**src/rtl/b_st_fifo_pkg.sv**
```systemverilog
// Shared definitions for the b_st_fifo slice: record types, default sizing
// constants and the occupancy type used by b_st_fifo and its storage.
package b_st_fifo_pkg;

    localparam int B_ST_FIFO_B_SIZE = 9;
    localparam int B_ST_FIFO_DEPTH  = 8;
    localparam int B_ST_FIFO_AFULL  = 6;

    // Payload carried through the FIFO.
    typedef logic [B_ST_FIFO_B_SIZE-1:0] bSizeT;

    // Record wrapper; a single field, so it is bit-identical to bSizeT.
    typedef struct packed {
        bSizeT bAnother;
    } bSt;

    // Occupancy 0..DEPTH inclusive, hence one bit wider than a pointer.
    typedef logic [$clog2(B_ST_FIFO_DEPTH+1)-1:0] bStFifoCntT;

endpackage

```
**src/rtl/b_st_fifo_mem.sv**
```systemverilog
// Storage array for b_st_fifo: DEPTH x WIDTH, one synchronous write port
// and one asynchronous (combinational) read port.
module b_st_fifo_mem #(
    parameter int WIDTH = 9,
    parameter int DEPTH = 8
) (
    input  logic                     clk,
    input  logic                     wr_en,
    input  logic [$clog2(DEPTH)-1:0] wr_addr,
    input  logic [WIDTH-1:0]         wr_data,
    input  logic [$clog2(DEPTH)-1:0] rd_addr,
    output logic [WIDTH-1:0]         rd_data
);

    logic [WIDTH-1:0] mem_q [DEPTH];

    // Write one entry per cycle.
    // NOTE: the array has no reset; entries are only read once written, so
    // resetting them would add a reset fan-out and block RAM inference.
    always_ff @(posedge clk) begin
        if (wr_en) begin
            mem_q[wr_addr] <= wr_data;
        end
    end

    assign rd_data = mem_q[rd_addr];

endmodule

```
**src/rtl/b_st_fifo.sv**
```systemverilog
// b_st_fifo: synchronous valid/ready FIFO with registered count,
// almost_full and a sticky overflow flag.
// Optional build macro B_ST_FIFO_BYPASS_EN: when empty, an incoming push is
// presented on pop_* in the same cycle and is not stored if it is popped.
module b_st_fifo
    import b_st_fifo_pkg::*;
#(
    parameter int B_SIZE    = B_ST_FIFO_B_SIZE,
    parameter int DEPTH     = B_ST_FIFO_DEPTH,
    parameter int AFULL_LVL = DEPTH - 2
) (
    input  logic                       clk,
    input  logic                       rst_n,
    input  logic                       flush,
    input  logic                       push_valid,
    output logic                       push_ready,
    input  logic [B_SIZE-1:0]          push_data,
    output logic                       pop_valid,
    input  logic                       pop_ready,
    output logic [B_SIZE-1:0]          pop_data,
    output logic [$clog2(DEPTH+1)-1:0] count,
    output logic                       almost_full,
    output logic                       overflow_err
);

    localparam int PTR_W = $clog2(DEPTH);
    localparam int CNT_W = $clog2(DEPTH + 1);

    logic [PTR_W-1:0]  wr_ptr_q, wr_ptr_d;
    logic [PTR_W-1:0]  rd_ptr_q, rd_ptr_d;
    logic [CNT_W-1:0]  count_q, count_d;
    logic              afull_q, afull_d;
    logic              ovf_q, ovf_d;

    logic              full, empty;
    logic              push_fire, pop_fire, bypass_take;
    logic              do_push, do_pop;
    logic [B_SIZE-1:0] mem_rdata;

    assign full       = (count_q == CNT_W'(DEPTH));
    assign empty      = (count_q == '0);
    assign push_ready = !full;

`ifdef B_ST_FIFO_BYPASS_EN
    // Empty FIFO forwards the incoming word; if it is consumed right away
    // the transfer goes straight through and nothing is stored.
    assign bypass_take = empty && push_valid && pop_ready;
    assign pop_valid   = !empty || push_valid;
    assign pop_data    = empty ? push_data : mem_rdata;
`else
    assign bypass_take = 1'b0;
    assign pop_valid   = !empty;
    assign pop_data    = mem_rdata;
`endif

    assign push_fire = push_valid && push_ready;
    assign pop_fire  = pop_valid && pop_ready;
    // A flush discards whatever handshake happens in the same cycle.
    assign do_push   = push_fire && !bypass_take && !flush;
    assign do_pop    = pop_fire && !bypass_take && !flush;

    // Next-state for pointers, occupancy and status flags.
    // NOTE: every _d gets a default first so no path leaves it unassigned,
    // which is what keeps this block from inferring latches.
    always_comb begin
        wr_ptr_d = wr_ptr_q;
        rd_ptr_d = rd_ptr_q;
        count_d  = count_q;
        ovf_d    = ovf_q || (push_valid && full);

        if (flush) begin
            wr_ptr_d = '0;
            rd_ptr_d = '0;
            count_d  = '0;
        end else begin
            if (do_push) begin
                wr_ptr_d = wr_ptr_q + PTR_W'(1);
            end
            if (do_pop) begin
                rd_ptr_d = rd_ptr_q + PTR_W'(1);
            end
            case ({do_push, do_pop})
                2'b10:   count_d = count_q + CNT_W'(1);
                2'b01:   count_d = count_q - CNT_W'(1);
                default: count_d = count_q;
            endcase
        end

        afull_d = (count_d >= CNT_W'(AFULL_LVL));
    end

    // State registers with asynchronous active-low reset.
    // NOTE: non-blocking assignments so every flop samples pre-edge values
    // regardless of statement order or of other always_ff blocks.
    always_ff @(posedge clk or negedge rst_n) begin
        if (!rst_n) begin
            wr_ptr_q <= '0;
            rd_ptr_q <= '0;
            count_q  <= '0;
            afull_q  <= 1'b0;
            ovf_q    <= 1'b0;
        end else begin
            wr_ptr_q <= wr_ptr_d;
            rd_ptr_q <= rd_ptr_d;
            count_q  <= count_d;
            afull_q  <= afull_d;
            ovf_q    <= ovf_d;
        end
    end

    assign count        = count_q;
    assign almost_full  = afull_q;
    assign overflow_err = ovf_q;

    b_st_fifo_mem #(
        .WIDTH (B_SIZE),
        .DEPTH (DEPTH)
    ) u_mem (
        .clk     (clk),
        .wr_en   (do_push),
        .wr_addr (wr_ptr_q),
        .wr_data (push_data),
        .rd_addr (rd_ptr_q),
        .rd_data (mem_rdata)
    );

endmodule

```
**config.mk**
```make
export PLATFORM = asap7
export DESIGN_NAME = b_st_fifo
export DESIGN_NICKNAME = d
export VERILOG_FILES = /design/src/rtl/b_st_fifo_pkg.sv /design/src/rtl/b_st_fifo_mem.sv /design/src/rtl/b_st_fifo.sv
export SDC_FILE = /design/constraint.sdc
export NUM_CORES = 1
export LEC_CHECK = 0
export BUFFER_PORTS_ARGS = -buffer_cell BUFx2_ASAP7_75t_R
export CAP_MARGIN = 30
export CELL_PAD_IN_SITES_DETAIL_PLACEMENT = 0
export CELL_PAD_IN_SITES_GLOBAL_PLACEMENT = 1
export CORE_MARGIN = 1.2
export CORE_UTILIZATION = 54
export CORNER = WC
export CTS_BUF_LIST = BUFx8_ASAP7_75t_R
export CTS_CLUSTER_DIAMETER = 5
export DETAILED_ROUTE_END_ITERATION = 7
export PLACE_DENSITY_LB_ADDON = 0.1
export SLEW_MARGIN = 25
export SYNTH_ARGS = -nofsm -noshare
export SYNTH_HDL_FRONTEND = slang
export SYNTH_SLANG_ARGS = --single-unit
```
**constraint.sdc**
```tcl
# times in ps, capacitances in fF
create_clock -name clk -period 810 [get_ports clk]
set_input_delay 81 -clock clk [delete_from_list [all_inputs] [get_ports clk]]
set_output_delay 81 -clock clk [all_outputs]
set_load 2 [all_outputs]
```
* Yosys cells after proc, flatten, opt, wreduce, memory -nomap -nowiden
Memories as Yosys holds them, arrays and structs flattened.
Index checks and enable logic that the tools add are counted.
** Word-level totals
- Memories kept :: 1
- Register bits :: 12
- Input port bits :: 14
- Memory bits (writable) :: 72
- Output and inout port bits :: 17
** Memories
- u_mem.mem_q :: depth 8, width 9, read ports 1, clocked after memory_dff 0, write ports 1, line b_st_fifo_mem.sv:15 : logic [WIDTH-1:0] mem_q [DEPTH];
** Operators by class
- Add/sub/neg operators :: 4
- Multiplexer cells :: 8
- $lt $le $gt $ge :: 1
- Equality and inequality tests :: 3
- Reduce and logical (&&, ||, !) cells :: 12
** Operators with widths (number)
- 2-to-1 mux 3 bit :: 4
- one-hot mux 4 bit (2 select lines) :: 1
- adder 3 x 1 -> 3 bit (second input constant) :: 2
- logical AND 1 bit :: 5
- adder 4 x 1 -> 4 bit (second input constant) :: 1
- == test 4 bit (second input constant) :: 1
- greater-or-equal comparator 4 x 3 -> 1 bit (second input constant) :: 1
- zero test 4 bit :: 1
- 2-to-1 mux 4 bit :: 1
- nonzero test 2 bit :: 2
- subtractor 4 x 1 -> 4 bit (second input constant) :: 1
- zero test 1 bit :: 3
- == test 2 x 1 -> 1 bit (second input constant) :: 1
- == test 2 bit (second input constant) :: 1
- 2-to-1 mux 1 bit :: 2
- logical OR 1 bit :: 1

* Longest topological paths before layout
Gate-level depths: netlist (run 1).
- Depth after elaboration :: 8
- Gate-level depth with buffers :: 9
- Gate-level depth less buffers :: 8

* Hierarchy
Synthesis (run 1) repeated with hierarchy kept, for this count alone.
** Second synthesis, totals
- Cells, all modules :: 448
- Area total of the unflattened synthesis :: 59.545 um^2
** By module, submodules not included
- b_st_fifo_mem :: times used 1, area an instance 49.353 um^2, cells each 375, sequential area each 20.995 um^2
- b_st_fifo :: times used 1, area an instance 10.191 um^2, cells each 73, sequential area each 4.549 um^2

* Least setup slack after synthesis (run 1)
No wires, ideal clock.
- Kind :: register to register
- From :: register count_q[1] (netlist: count[1])
- To :: register count_q[2] (netlist: count[2])
- Stages on the path, launching flop included :: 10
- Path buffers :: 1
- Slack :: 270.8 ps
- Arrival time :: 505.1 ps
- Period minus slack after synthesis :: 539.2 ps
- Setup time :: 34.1 ps
- Data required time :: 775.9 ps
- Cell sequence :: DFFASRHQNx1 AND3x2 AOI211x1 OR2x2 BUFx6f FAx1 NAND2x1 OA22x2 XNOR2x1 AND2x2
** On the way
- Cells in the longest elaborated chain, start to end :: 7
** RTL lines
- start, declared :: line b_st_fifo.sv:31 : logic [CNT_W-1:0] count_q, count_d;
- start signal, assigned :: line b_st_fifo.sv:105 : count_q <= count_d;
- == test 4 bit / zero test 4 bit (equally long branches) :: line b_st_fifo.sv:40, b_st_fifo.sv:41
- zero test 1 bit (on tied branches) :: line b_st_fifo.sv:42, b_st_fifo.sv:52
- logical AND 1 bit (on tied branches) :: line b_st_fifo.sv:56, b_st_fifo.sv:57
- logical AND 1 bit (on tied branches) :: line b_st_fifo.sv:59, b_st_fifo.sv:60
- == test 2 x 1 -> 1 bit / == test 2 bit (equally long branches) :: line b_st_fifo.sv:82 : case ({do_push, do_pop})
- one-hot mux 4 bit (2 select lines) * :: line b_st_fifo.sv:82
- 2-to-1 mux 4 bit * :: line b_st_fifo.sv:71 : if (flush) begin
- via count_d[2] :: line b_st_fifo.sv:31
Mark *: on every way through the listed nets, which the timed path passes. The rest lies on a longest branch.
A chain may end at the register's enable or synchronous reset.

* Final worst setup path (run 1)
- From :: register rd_ptr_q[1]
- To :: output pop_data[3]
** On the way
- Cells in the longest elaborated chain, start to end :: 1
** RTL lines
- start, declared :: line b_st_fifo.sv:30 : logic [PTR_W-1:0] rd_ptr_q, rd_ptr_d;
- start signal, assigned :: line b_st_fifo.sv:104 : rd_ptr_q <= rd_ptr_d;
- memory (8 x 9 bit)
- end, declared :: line b_st_fifo.sv:20 : output logic [B_SIZE-1:0] pop_data,
Every way passes these cells.

==> parameters.txt, run 1 <==
Parameter                              Value

Logic synthesis
  Synthesized area per cell ... 0.130 um^2
  Proportion of register bits with asynchronous set or reset after synthesis ... between 10% and 20%
  Cells after Synth ... 460
  Ys Warns ... 1
  Synth Flop Type ... DFFHQNx1
  Total standard cell area after synthesis ... roughly 60 um^2
  Post-synthesis cell type count ... 31
  Top cells by area, synth ... DFFHQNx1, NAND2x1, OA21x2, AO21x1, DFFASRHQNx1
  Top cell type's share of synthesized area ... a little over a third
  Sequential fraction of the synthesis area ... approximately 43%
  Synth area leader ... DFFHQNx1
  Register bit count reported by yosys ... 84

Floorplan
  Starting density of the core ... roughly 56%
  Standard cell core area ... ~110 um^2
  X dimension of the die ... ~13 um
  Die area ... around 170 um^2
  Top-level I/O count ... 31
  Height of the chip ... between 10 and 15 um
  Floorplan row count ... 38

STA
  Final critical path time including I/O delays and setup ... between 500 and 600 ps
  Period Utilization, post-route ... between 70% and 80%
  Achievable frequency ... approximately 1.7 GHz
  Measured slew at the worst slew-check pin ... around 190 ps
  Worst slew slack as a fraction of its limit ... between 40% and 50%
  Skew final ... 3.96 ps
  Number of hold-slack violations in the final timing report ... 0
  Setup repair after global routing missed its margin ... no
  Final Max Slew Viols ... 0
  Worst hold slack ... between 7 and 8 ps
  Setup Total Neg Slack ... 0 ps
  Total of endpoints with negative setup slack in the final report ... 0
  Setup WS post-layout ... between 200 and 250 ps

Job
  Number of max-cap violations ... 0

Detailed routing
  Detail Route M4 WL ... 84 um
  Post-DR wirelength/cell ... between 1.5 and 2 um
  M2 layer wirelength in the final routing ... roughly 450 um
  Final Routed Wirelength ... between 1 and 1.5 mm
  Detailed-route DRC error count ... 0
  Number of vias per cell ... slightly below 7
  Number of nets with antenna violations after routing ... 0
  Drt first pass iters ... 3
  M3 layer wire length in the routed design ... about 500 um
  Vias ... about 3900
  Number of design-rule violations left by the first detailed-router iteration ... 95

Critical path
  Delay-heaviest family, CP ... buffers and inverters
  Slowest Stage Delay on Critical Path ... 82 ps
  CP max stage cell ... DFFASRHQNx1
  Dominant cell type by count on the critical path ... BUFx16f
  Origin of the critical flop-to-flop path ... count[1]
  Slack of the worst reg-to-reg path ... around 240 ps
  Arrival time reported for the critical path endpoint ... 511 ps
  Element type at the critical path end ... primary output
  Ordered list of cells on the worst path ... BUFx5, BUFx16f, BUFx16f, NAND2x1, OA211x2, OR3x1, OA21x2, BUFx2
  Number of buffer and inverter instances along the worst setup path ... 4
  Critical R2R Capture ... u_mem.mem_q[2][3]
  Critical path startpoint category ... flop
  Required time at the endpoint of the critical path ... approximately 730 ps
  Register-to-Register Path Depth ... 6
  Worst Setup Path Type ... flop to primary output
  Max Fanout on Critical Path ... 32

CTS
  Number of clock buffers inserted by TritonCTS ... 9
  TritonCTS clock tree ... done
  Post-CTS resize count ... 0
  Number of buffers inserted by post-CTS setup repair ... 0
  Clock-pin slew on the worst setup and hold paths ... 24 ps
  Total number of H-tree levels ... 3
  Clock root buffer master ... BUFx8
  Clk sinks ... between 80 and 90
  Clock buffer depth ... 2
  Clock insertion delay at the later pin of the skew report ... about 75 ps
  Post-cts hold buffer count ... 0

GRT
  Wire length of the first global-routing pass ... 1.71 mm
  Remaining global-route overflow ... 0
  Overall track demand over capacity in global routing ... under 10%
  Pin count of the biggest net entering global routing ... 75
  Number of global-route vias before repair ... between 3000 and 4000

Layout
  Area overhead of the layout relative to synthesis ... 8.53%
  Most common cell after layout, fill and taps aside ... DFFHQNx1
  Net count of the finished layout ... between 500 and 600
  Antenna cells ... 0
  Final std cell area, no fill ... 64.9 um^2
  Share of final-layout standard cells stronger than drive strength 1 ... a little under a third
  Core utilization of the finished layout ... around three fifths
  Highest-count cells in the layout ignoring fill and taps ... DFFHQNx1, NAND2x1, INVx1, AO21x1, OA21x2

Placement
  Total placed instance area ... 62.2 um^2
  IO Port Bufs ... 30
  HPWL after detailed placement ... ~700 um
  Global placement routability congestion ... around 0.54
  Worst slack at placement ... around 230 ps

Pwr
  Peak supply drop ... 0.00190 V
  P_leak ... roughly 800 nW
  Power density over the cells ... between 4000 and 5000 nW/um^2

Min path
  Worst hold path class ... primary input to asynchronous set/reset pin

Outcome
  Status ... completed
## power breakdown
| part | total (mW) | switching (mW) | leakage, nW | internal [mW] |
|---|---|---|---|---|
| clock network | 0.0624 | 0.0314 | 33.2 | 0.0309 |
| registers | 0.135 | 0.0138 | 258 | 0.121 |
| logic | 0.0991 | 0.0405 | 524 | 0.0581 |
## area by class of cell
type / instances / area [um^2]
fillers: 583 / 42.6
multi-input cells: 291 / 28.1
flip-flops and latches: 84 / 25.5
repair buffers: 46 / 4.34
inverters: 52 / 2.33
well taps: 76 / 2.22
clock buffers: 9 / 1.57
tie cells: 12 / 0.525
clock inverters: 5 / 0.292
## cell usage after synthesis, types with 5 or more instances
cell type    instances
AO21x1              53
DFFHQNx1            72
OR3x1               18
OA211x2             28
BUFx6f               9
INVx1               51
DFFASRHQNx1         12
NOR2x1              44
BUFx2               15
AND3x1               5
NAND2x1             68
OA21x2              46
## worst reg2reg max path, stage delays in order (launching register included)
cell	delay [ps]
DFFASRHQNx1	126
AND3x2	70
AOI211x1	88
NAND2x1	62
OR3x1	85
BUFx2	80
OA21x2	45
## layer usage
layer,share of wire [%],GRT usage [%],vias to the layer above
M7,0,0,-
M6,0,0,0
M5,2.5,2.89,0
M4,7.9,1.99,25
M3,47,15.7,175
M2,42,19.2,2118
M1,-,-,1556
## stage by stage
step,power [mW],cells
3_5_place_dp,0.237,557
3_3_place_gp,0.236,548
5_1_grt,0.307,575
4_1_cts,0.298,571
2_1_floorplan,0.220,471
6_report,0.297,575
## state kept, by name (all words and copies together), names as in the netlist
register	cells
almost_full	1
wr_ptr_q	3
overflow_err	1
u_mem.mem_q	72
rd_ptr_q	3
count	4
## kinds of logic (layout without fill, tap and decap cells)
family | Yosys count | after routing | synth area share (%)
XOR/XNOR | 5 | 5 | 1.37
AND/OR/NAND/NOR | 148 | 148 | 22.2
adder cells (fa/ha/maj) | 1 | 1 | 0.341
flip-flops | 84 | 84 | 42.7
buffers and inverters | 84 | 112 | 10.3
AO/OA/AOI/OAI | 137 | 137 | 23.1
other | 1 | 12 | 0.0731
## worst max-delay path by stage
stage	startpoint	end	slack, ps	cells after the start
5_1_grt	count[1]	u_mem.mem_q[2][2]	205	6
2_1_floorplan	count[1]	count[2]	271	9
3_3_place_gp	count[1]	u_mem.mem_q[3][3]	229	5
4_1_cts	count[1]	u_mem.mem_q[2][2]	234	6
6_report	rd_ptr_q[1]	pop_data[3]	218	8
3_5_place_dp	count[1]	u_mem.mem_q[2][5]	231	6
No activity file was read; power rests on OpenSTA's default activity.
==> inputs of run 2 (changes only) <==
- CORE_UTILIZATION: 54 -> 45
- clock period: 810 -> 480 ps (I/O delays scaled with it)
==> parameters.txt, run 2 (synthesis results as in run 1) <==
Parameter                              Value

Critical path
  Number of stages on the worst setup path ... 8
  CP max stage cell ... DFFASRHQNx1
  Critical path startpoint category ... flop
  Element type at the critical path end ... flop
  Register-to-Register Path Depth ... 8
  Required time at the endpoint of the critical path ... roughly 530 ps
  Worst Setup Path Type ... flop to flop
  Ordered list of cells on the worst path ... AND3x2, AOI211x1, OR2x2, FAx1, NAND2x1, OA22x2, XNOR2x1, AND2x2
  Arrival time reported for the critical path endpoint ... slightly above 500 ps
  Number of buffer and inverter instances along the worst setup path ... 0
  Slowest Stage Delay on Critical Path ... 94 ps
  Max Fanout on Critical Path ... 6
  Delay-heaviest family, CP ... simple AND/OR/NAND/NOR gates

STA
  Worst slew slack as a fraction of its limit ... 55.3%
  Achievable frequency ... around 2.1 GHz
  Period Utilization, post-route ... 97.4%
  Number of hold-slack violations in the final timing report ... 0
  Measured slew at the worst slew-check pin ... roughly 140 ps
  Final critical path time including I/O delays and setup ... 468 ps
  Setup repair after global routing missed its margin ... yes
  Total of endpoints with negative setup slack in the final report ... 0
  Final Max Slew Viols ... 0
  Skew final ... a little over 4 ps

Detailed routing
  Detailed-route DRC error count ... 0
  Vias ... 3877
  Final Routed Wirelength ... 1.14 mm
  Number of design-rule violations left by the first detailed-router iteration ... 49
  Drt first pass iters ... 2
  Post-DR wirelength/cell ... ~1.9 um
  Number of nets with antenna violations after routing ... 0
  Number of vias per cell ... 6.48

GRT
  Pin count of the biggest net entering global routing ... 23
  Overall track demand over capacity in global routing ... 7.61%
  Remaining global-route overflow ... 0
  Number of global-route vias before repair ... 3634
  Wire length of the first global-routing pass ... 1.84 mm

Layout
  Area overhead of the layout relative to synthesis ... 11.2%
  Net count of the finished layout ... 526
  Number of fill cells in the layout ... approximately 730
  Final std cell area, no fill ... around 66 um^2
  Antenna cells ... 0
  Register with the most flip-flops ... u_mem.mem_q
  Most common cell after layout, fill and taps aside ... DFFHQNx1
  Share of final-layout standard cells stronger than drive strength 1 ... around 33%
  Highest-count cells in the layout ignoring fill and taps ... DFFHQNx1, NAND2x1, AO21x1, INVx1, BUFx2
  Max reg flops ... a little over 70

CTS
  Clock-pin slew on the worst setup and hold paths ... about 24 ps
  Total number of H-tree levels ... 3
  Clock root buffer master ... BUFx8
  Number of clock buffers inserted by TritonCTS ... 9
  Clock insertion delay at the later pin of the skew report ... around 76 ps
  Clock buffer depth ... 2
  TritonCTS clock tree ... done
  Clk sinks ... 84

Pwr
  Power density over the cells ... 7910 nW/um^2
  Power, Total ... 0.526 mW
  P_leak ... between 800 and 900 nW
  Peak supply drop ... 0.00250 V

Floorplan
  Top-level I/O count ... 31
  X dimension of the die ... 13.9 um
  Height of the chip ... approximately 14 um
  Floorplan row count ... 42
  Die area ... just under 200 um^2
  Starting density of the core ... roughly 46%
  Standard cell core area ... between 100 and 150 um^2

Placement
  Global placement routability congestion ... slightly above 0.5
  HPWL after detailed placement ... approximately 760 um
  Total placed instance area ... ~63 um^2
  IO Port Bufs ... 30

Min path
  Hold Path Cell Cnt ... 3
  Worst hold path class ... primary input to flop

Job
  Number of max-cap violations ... 0

Outcome
  Status ... completed
[run 2: layer usage]
layer / part of all wire [%] / routed length [um] / track usage (%) / vias up
M3: 48 / 546 / 14.9 / 124
M4: 5.2 / 59 / 1.96 / 32
M2: 44 / 508 / 17.7 / 2136
M6: 0 / 0 / 0 / 0
M5: 2.6 / 30 / 2.61 / 0
M7: 0 / 0 / 0 / -
M1: - / - / - / 1585
[run 2: metrics by stage]
stage	cells	util, %	hold slack, ps	setup TNS (ps)	worst slack (ps)
final	598	51.2	8.39	0	12.3
after global routing	598	51.2	6.66	-10.4	-4.45
after CTS	594	50.8	6.79	0	3.40
after detailed placement	575	48.6	63.7	0	12.6
after global placement	575	48.6	61.5	0	19.5
after floorplan	471	-	19.8	-114	-50.6
[run 2: where the power goes]
group | switching, mW | total [mW] | leakage [nW] | internal, mW
Clock | 0.0539 | 0.121 | 41.4 | 0.0672
Combinational | 0.0724 | 0.179 | 538 | 0.106
Sequential | 0.0210 | 0.226 | 258 | 0.205
Total | 0.147 | 0.526 | 837 | 0.378
[run 2: cell type report]
class | count | area (um^2) | area share (%)
Multi-Input combinational cell | 291 | 28.1 | 42.3
Sequential cell | 84 | 25.5 | 38.4
Timing Repair Buffer | 61 | 5.25 | 7.89
Tap cell | 84 | 2.45 | 3.68
Inverter | 52 | 2.35 | 3.53
Clock buffer | 12 | 2.10 | 3.16
Tie cell | 12 | 0.525 | 0.789
Clock inverter | 2 | 0.131 | 0.197
[run 2: repair_timing]
action                                 in CTS  in global routing
gates cloned                                2                  0
pin swaps                                   0                  5
endpoints found under the hold margin      12                  0
resized for setup                           8                  9
hold buffers                                2                  0
setup endpoints to repair                   9                 16
setup buffers                               1                  4
[run 2: path summary, 6_finish.rpt]
kind / startpoint / to / slack [ps]
min in group asynchronous: rst_n / count[1] / 22
hold reg to reg: overflow_err / overflow_err / 83
max in group asynchronous: rst_n / wr_ptr_q[2] / 431
setup / recovery: count[1] / count[2] / 12
setup reg to reg: count[1] / count[2] / 12
hold / removal: push_valid / overflow_err / 8
[run 2: worst reg2reg max path: stages, from the launching register on]
cell and delay (ps):
DFFASRHQNx1 94, AND3x2 53, AOI211x1 61, OR2x2 63, FAx1 47, NAND2x1 20
OA22x2 45, XNOR2x1 23, AND2x2 35
==> inputs of run 3 (changes only) <==
- CORE_UTILIZATION: 45 -> 44
- CTS_BUF_LIST: BUFx8_ASAP7_75t_R -> not set
- SKIP_CTS_REPAIR_TIMING: not set -> 1
==> parameters.txt, run 3 (synthesis results as in run 1) <==
Parameter                              Value

Outcome
  Status ... finished, violations left
  Failing checks ... setup timing

Floorplan
  Top-level I/O count ... 31
  Starting density of the core ... 45.4%
  Height of the chip ... 14.1 um
  Floorplan row count ... 42
  X dimension of the die ... ~14 um
  Standard cell core area ... 132 um^2
  Die area ... about 200 um^2

STA
  Measured slew at the worst slew-check pin ... around 150 ps
  Final Max Slew Viols ... 0
  Achievable frequency ... between 1.5 and 2 GHz
  Skew final ... between 6 and 7 ps
  Final critical path time including I/O delays and setup ... 513 ps
  Total of endpoints with negative setup slack in the final report ... 9
  Worst hold slack ... about 12 ps
  Setup Total Neg Slack ... -230 ps
  Number of hold-slack violations in the final timing report ... 0
  Setup repair after global routing missed its margin ... yes
  Period Utilization, post-route ... 107%
  Setup WS post-layout ... -33.0 ps
  Worst slew slack as a fraction of its limit ... between 50% and 60%

Placement
  Global placement routability congestion ... about 0.54
  IO Port Bufs ... 30
  HPWL after detailed placement ... just over 700 um

Detailed routing
  Detailed-route DRC error count ... 0
  Post-DR wirelength/cell ... ~1.9 um
  M3 layer wire length in the routed design ... 529 um
  Number of design-rule violations left by the first detailed-router iteration ... between 70 and 80
  Detail Route M4 WL ... approximately 63 um
  M2 layer wirelength in the final routing ... 505 um
  Number of nets with antenna violations after routing ... 0
  Final Routed Wirelength ... 1.14 mm
  Number of vias per cell ... 6.40
  Vias ... ~4000
  Drt first pass iters ... 3

Critical path
  Worst setup path end ... pop_data[5]
  Register-to-Register Path Depth ... 8
  Origin of the critical flop-to-flop path ... count[1]
  Slack of the worst reg-to-reg path ... 22 ps
  Critical path startpoint category ... flop
  Worst Setup Path Type ... flop to primary output
  Launch point of the worst path ... rd_ptr_q[1]
  Arrival time reported for the critical path endpoint ... 465 ps
  Critical R2R Capture ... count[2]
  Required time at the endpoint of the critical path ... 432 ps
  Max Fanout on Critical Path ... 18
  Element type at the critical path end ... primary output

CTS
  Clock-pin slew on the worst setup and hold paths ... approximately 37 ps
  Number of clock buffers inserted by TritonCTS ... 9
  TritonCTS clock tree ... done
  Total number of H-tree levels ... 3
  Clock root buffer master ... BUFx4
  Clock insertion delay at the later pin of the skew report ... approximately 94 ps
  Clock buffer depth ... 2
  Clk sinks ... 84

Pwr
  Power density over the cells ... 7510 nW/um^2
  Peak supply drop ... around 0.002 V
  P_leak ... approximately 840 nW

Layout
  Number of fill cells in the layout ... 726
  Antenna cells ... 0
  Area overhead of the layout relative to synthesis ... 12.1%
  Max reg flops ... 72
  Most common cell after layout, fill and taps aside ... DFFHQNx1
  Share of final-layout standard cells stronger than drive strength 1 ... roughly a third
  Highest-count cells in the layout ignoring fill and taps ... DFFHQNx1, NAND2x1, AO21x1, BUFx2, INVx1
  Register with the most flip-flops ... u_mem.mem_q
  Net count of the finished layout ... between 500 and 600

GRT
  Overall track demand over capacity in global routing ... 7.01%
  Remaining global-route overflow ... 0
  Pin count of the biggest net entering global routing ... 37
  Wire length of the first global-routing pass ... around 1.7 mm
  Number of global-route vias before repair ... around 3600

Job
  Number of max-cap violations ... 0

Min path
  Worst hold path class ... primary input to flop
==> run 3: changes by cell type in the layout (fill, tap and decap cells not counted), moves of 2 or more <==
| cell | before | now |
|---|---|---|
| BUFx3 | 3 | 15 |
| BUFx8 | 12 | 0 |
| BUFx4 | 0 | 9 |
| BUFx2 | 48 | 53 |
| BUFx6f | 8 | 3 |
| BUFx10 | 1 | 3 |
| BUFx12f | 0 | 2 |
| INVx2 | 2 | 0 |
==> run 3: critical path: stages, from the launching register on <==
cell and delay, ps:
DFFASRHQNx1 124, BUFx6f 48, BUFx12f 32, OA211x2 51
OR3x1 46, OA21x2 31, BUFx2 35
==> run 3: area by class of cell <==
class	instances	area [um^2]	area share (%)
multi-input cells	291	28.2	42.1
flip-flops and latches	84	25.5	38.1
repair buffers	73	6.40	9.55
well taps	84	2.45	3.65
inverters	52	2.33	3.48
clock buffers	14	1.50	2.24
tie cells	12	0.525	0.783
clock inverters	1	0.0729	0.109
==> run 3: worst min-delay path by stage <==
stage	cells after the start	from	slack (ps)	to
floorplan	0	rst_n	20	almost_full
global placement	1	rst_n	61	count[2]
detailed placement	1	rst_n	61	almost_full
CTS	1	rst_n	-50	almost_full
global route	3	pop_ready	6	rd_ptr_q[0]
finish	3	pop_ready	12	rd_ptr_q[0]
==> run 3: power breakdown <==
part           internal [mW]  switching [mW]  leakage [nW]
registers              0.204          0.0207           258
logic                  0.109          0.0733           559
clock network         0.0429          0.0529          25.8
total                  0.356           0.147           843
==> run 3: per-layer routing <==
metal,global-route usage [%],share of wire [%],vias up
M1,-,-,1610
M3,12.8,47,137
M2,17.0,44,2129
M6,0,0,0
M5,3.03,3.3,0
M7,0,0,-
M4,1.77,5.5,36
==> run 3: per-stage QoR <==
| step | setup WS (ps) | area [um^2] | utilization [%] | cells | power (mW) |
|---|---|---|---|---|---|
| 2_1_floorplan | -50.6 | 60.6 | - | 471 | 0.371 |
| 3_3_place_gp | 25.0 | 63.0 | 47.9 | 574 | 0.404 |
| 3_5_place_dp | 17.1 | 63.0 | 47.9 | 574 | 0.405 |
| 4_1_cts | -57.9 | 64.6 | 49.1 | 589 | 0.497 |
| 5_1_grt | -45.3 | 67.0 | 50.9 | 611 | 0.522 |
| 6_report | -33.0 | 67.0 | 50.9 | 611 | 0.504 |
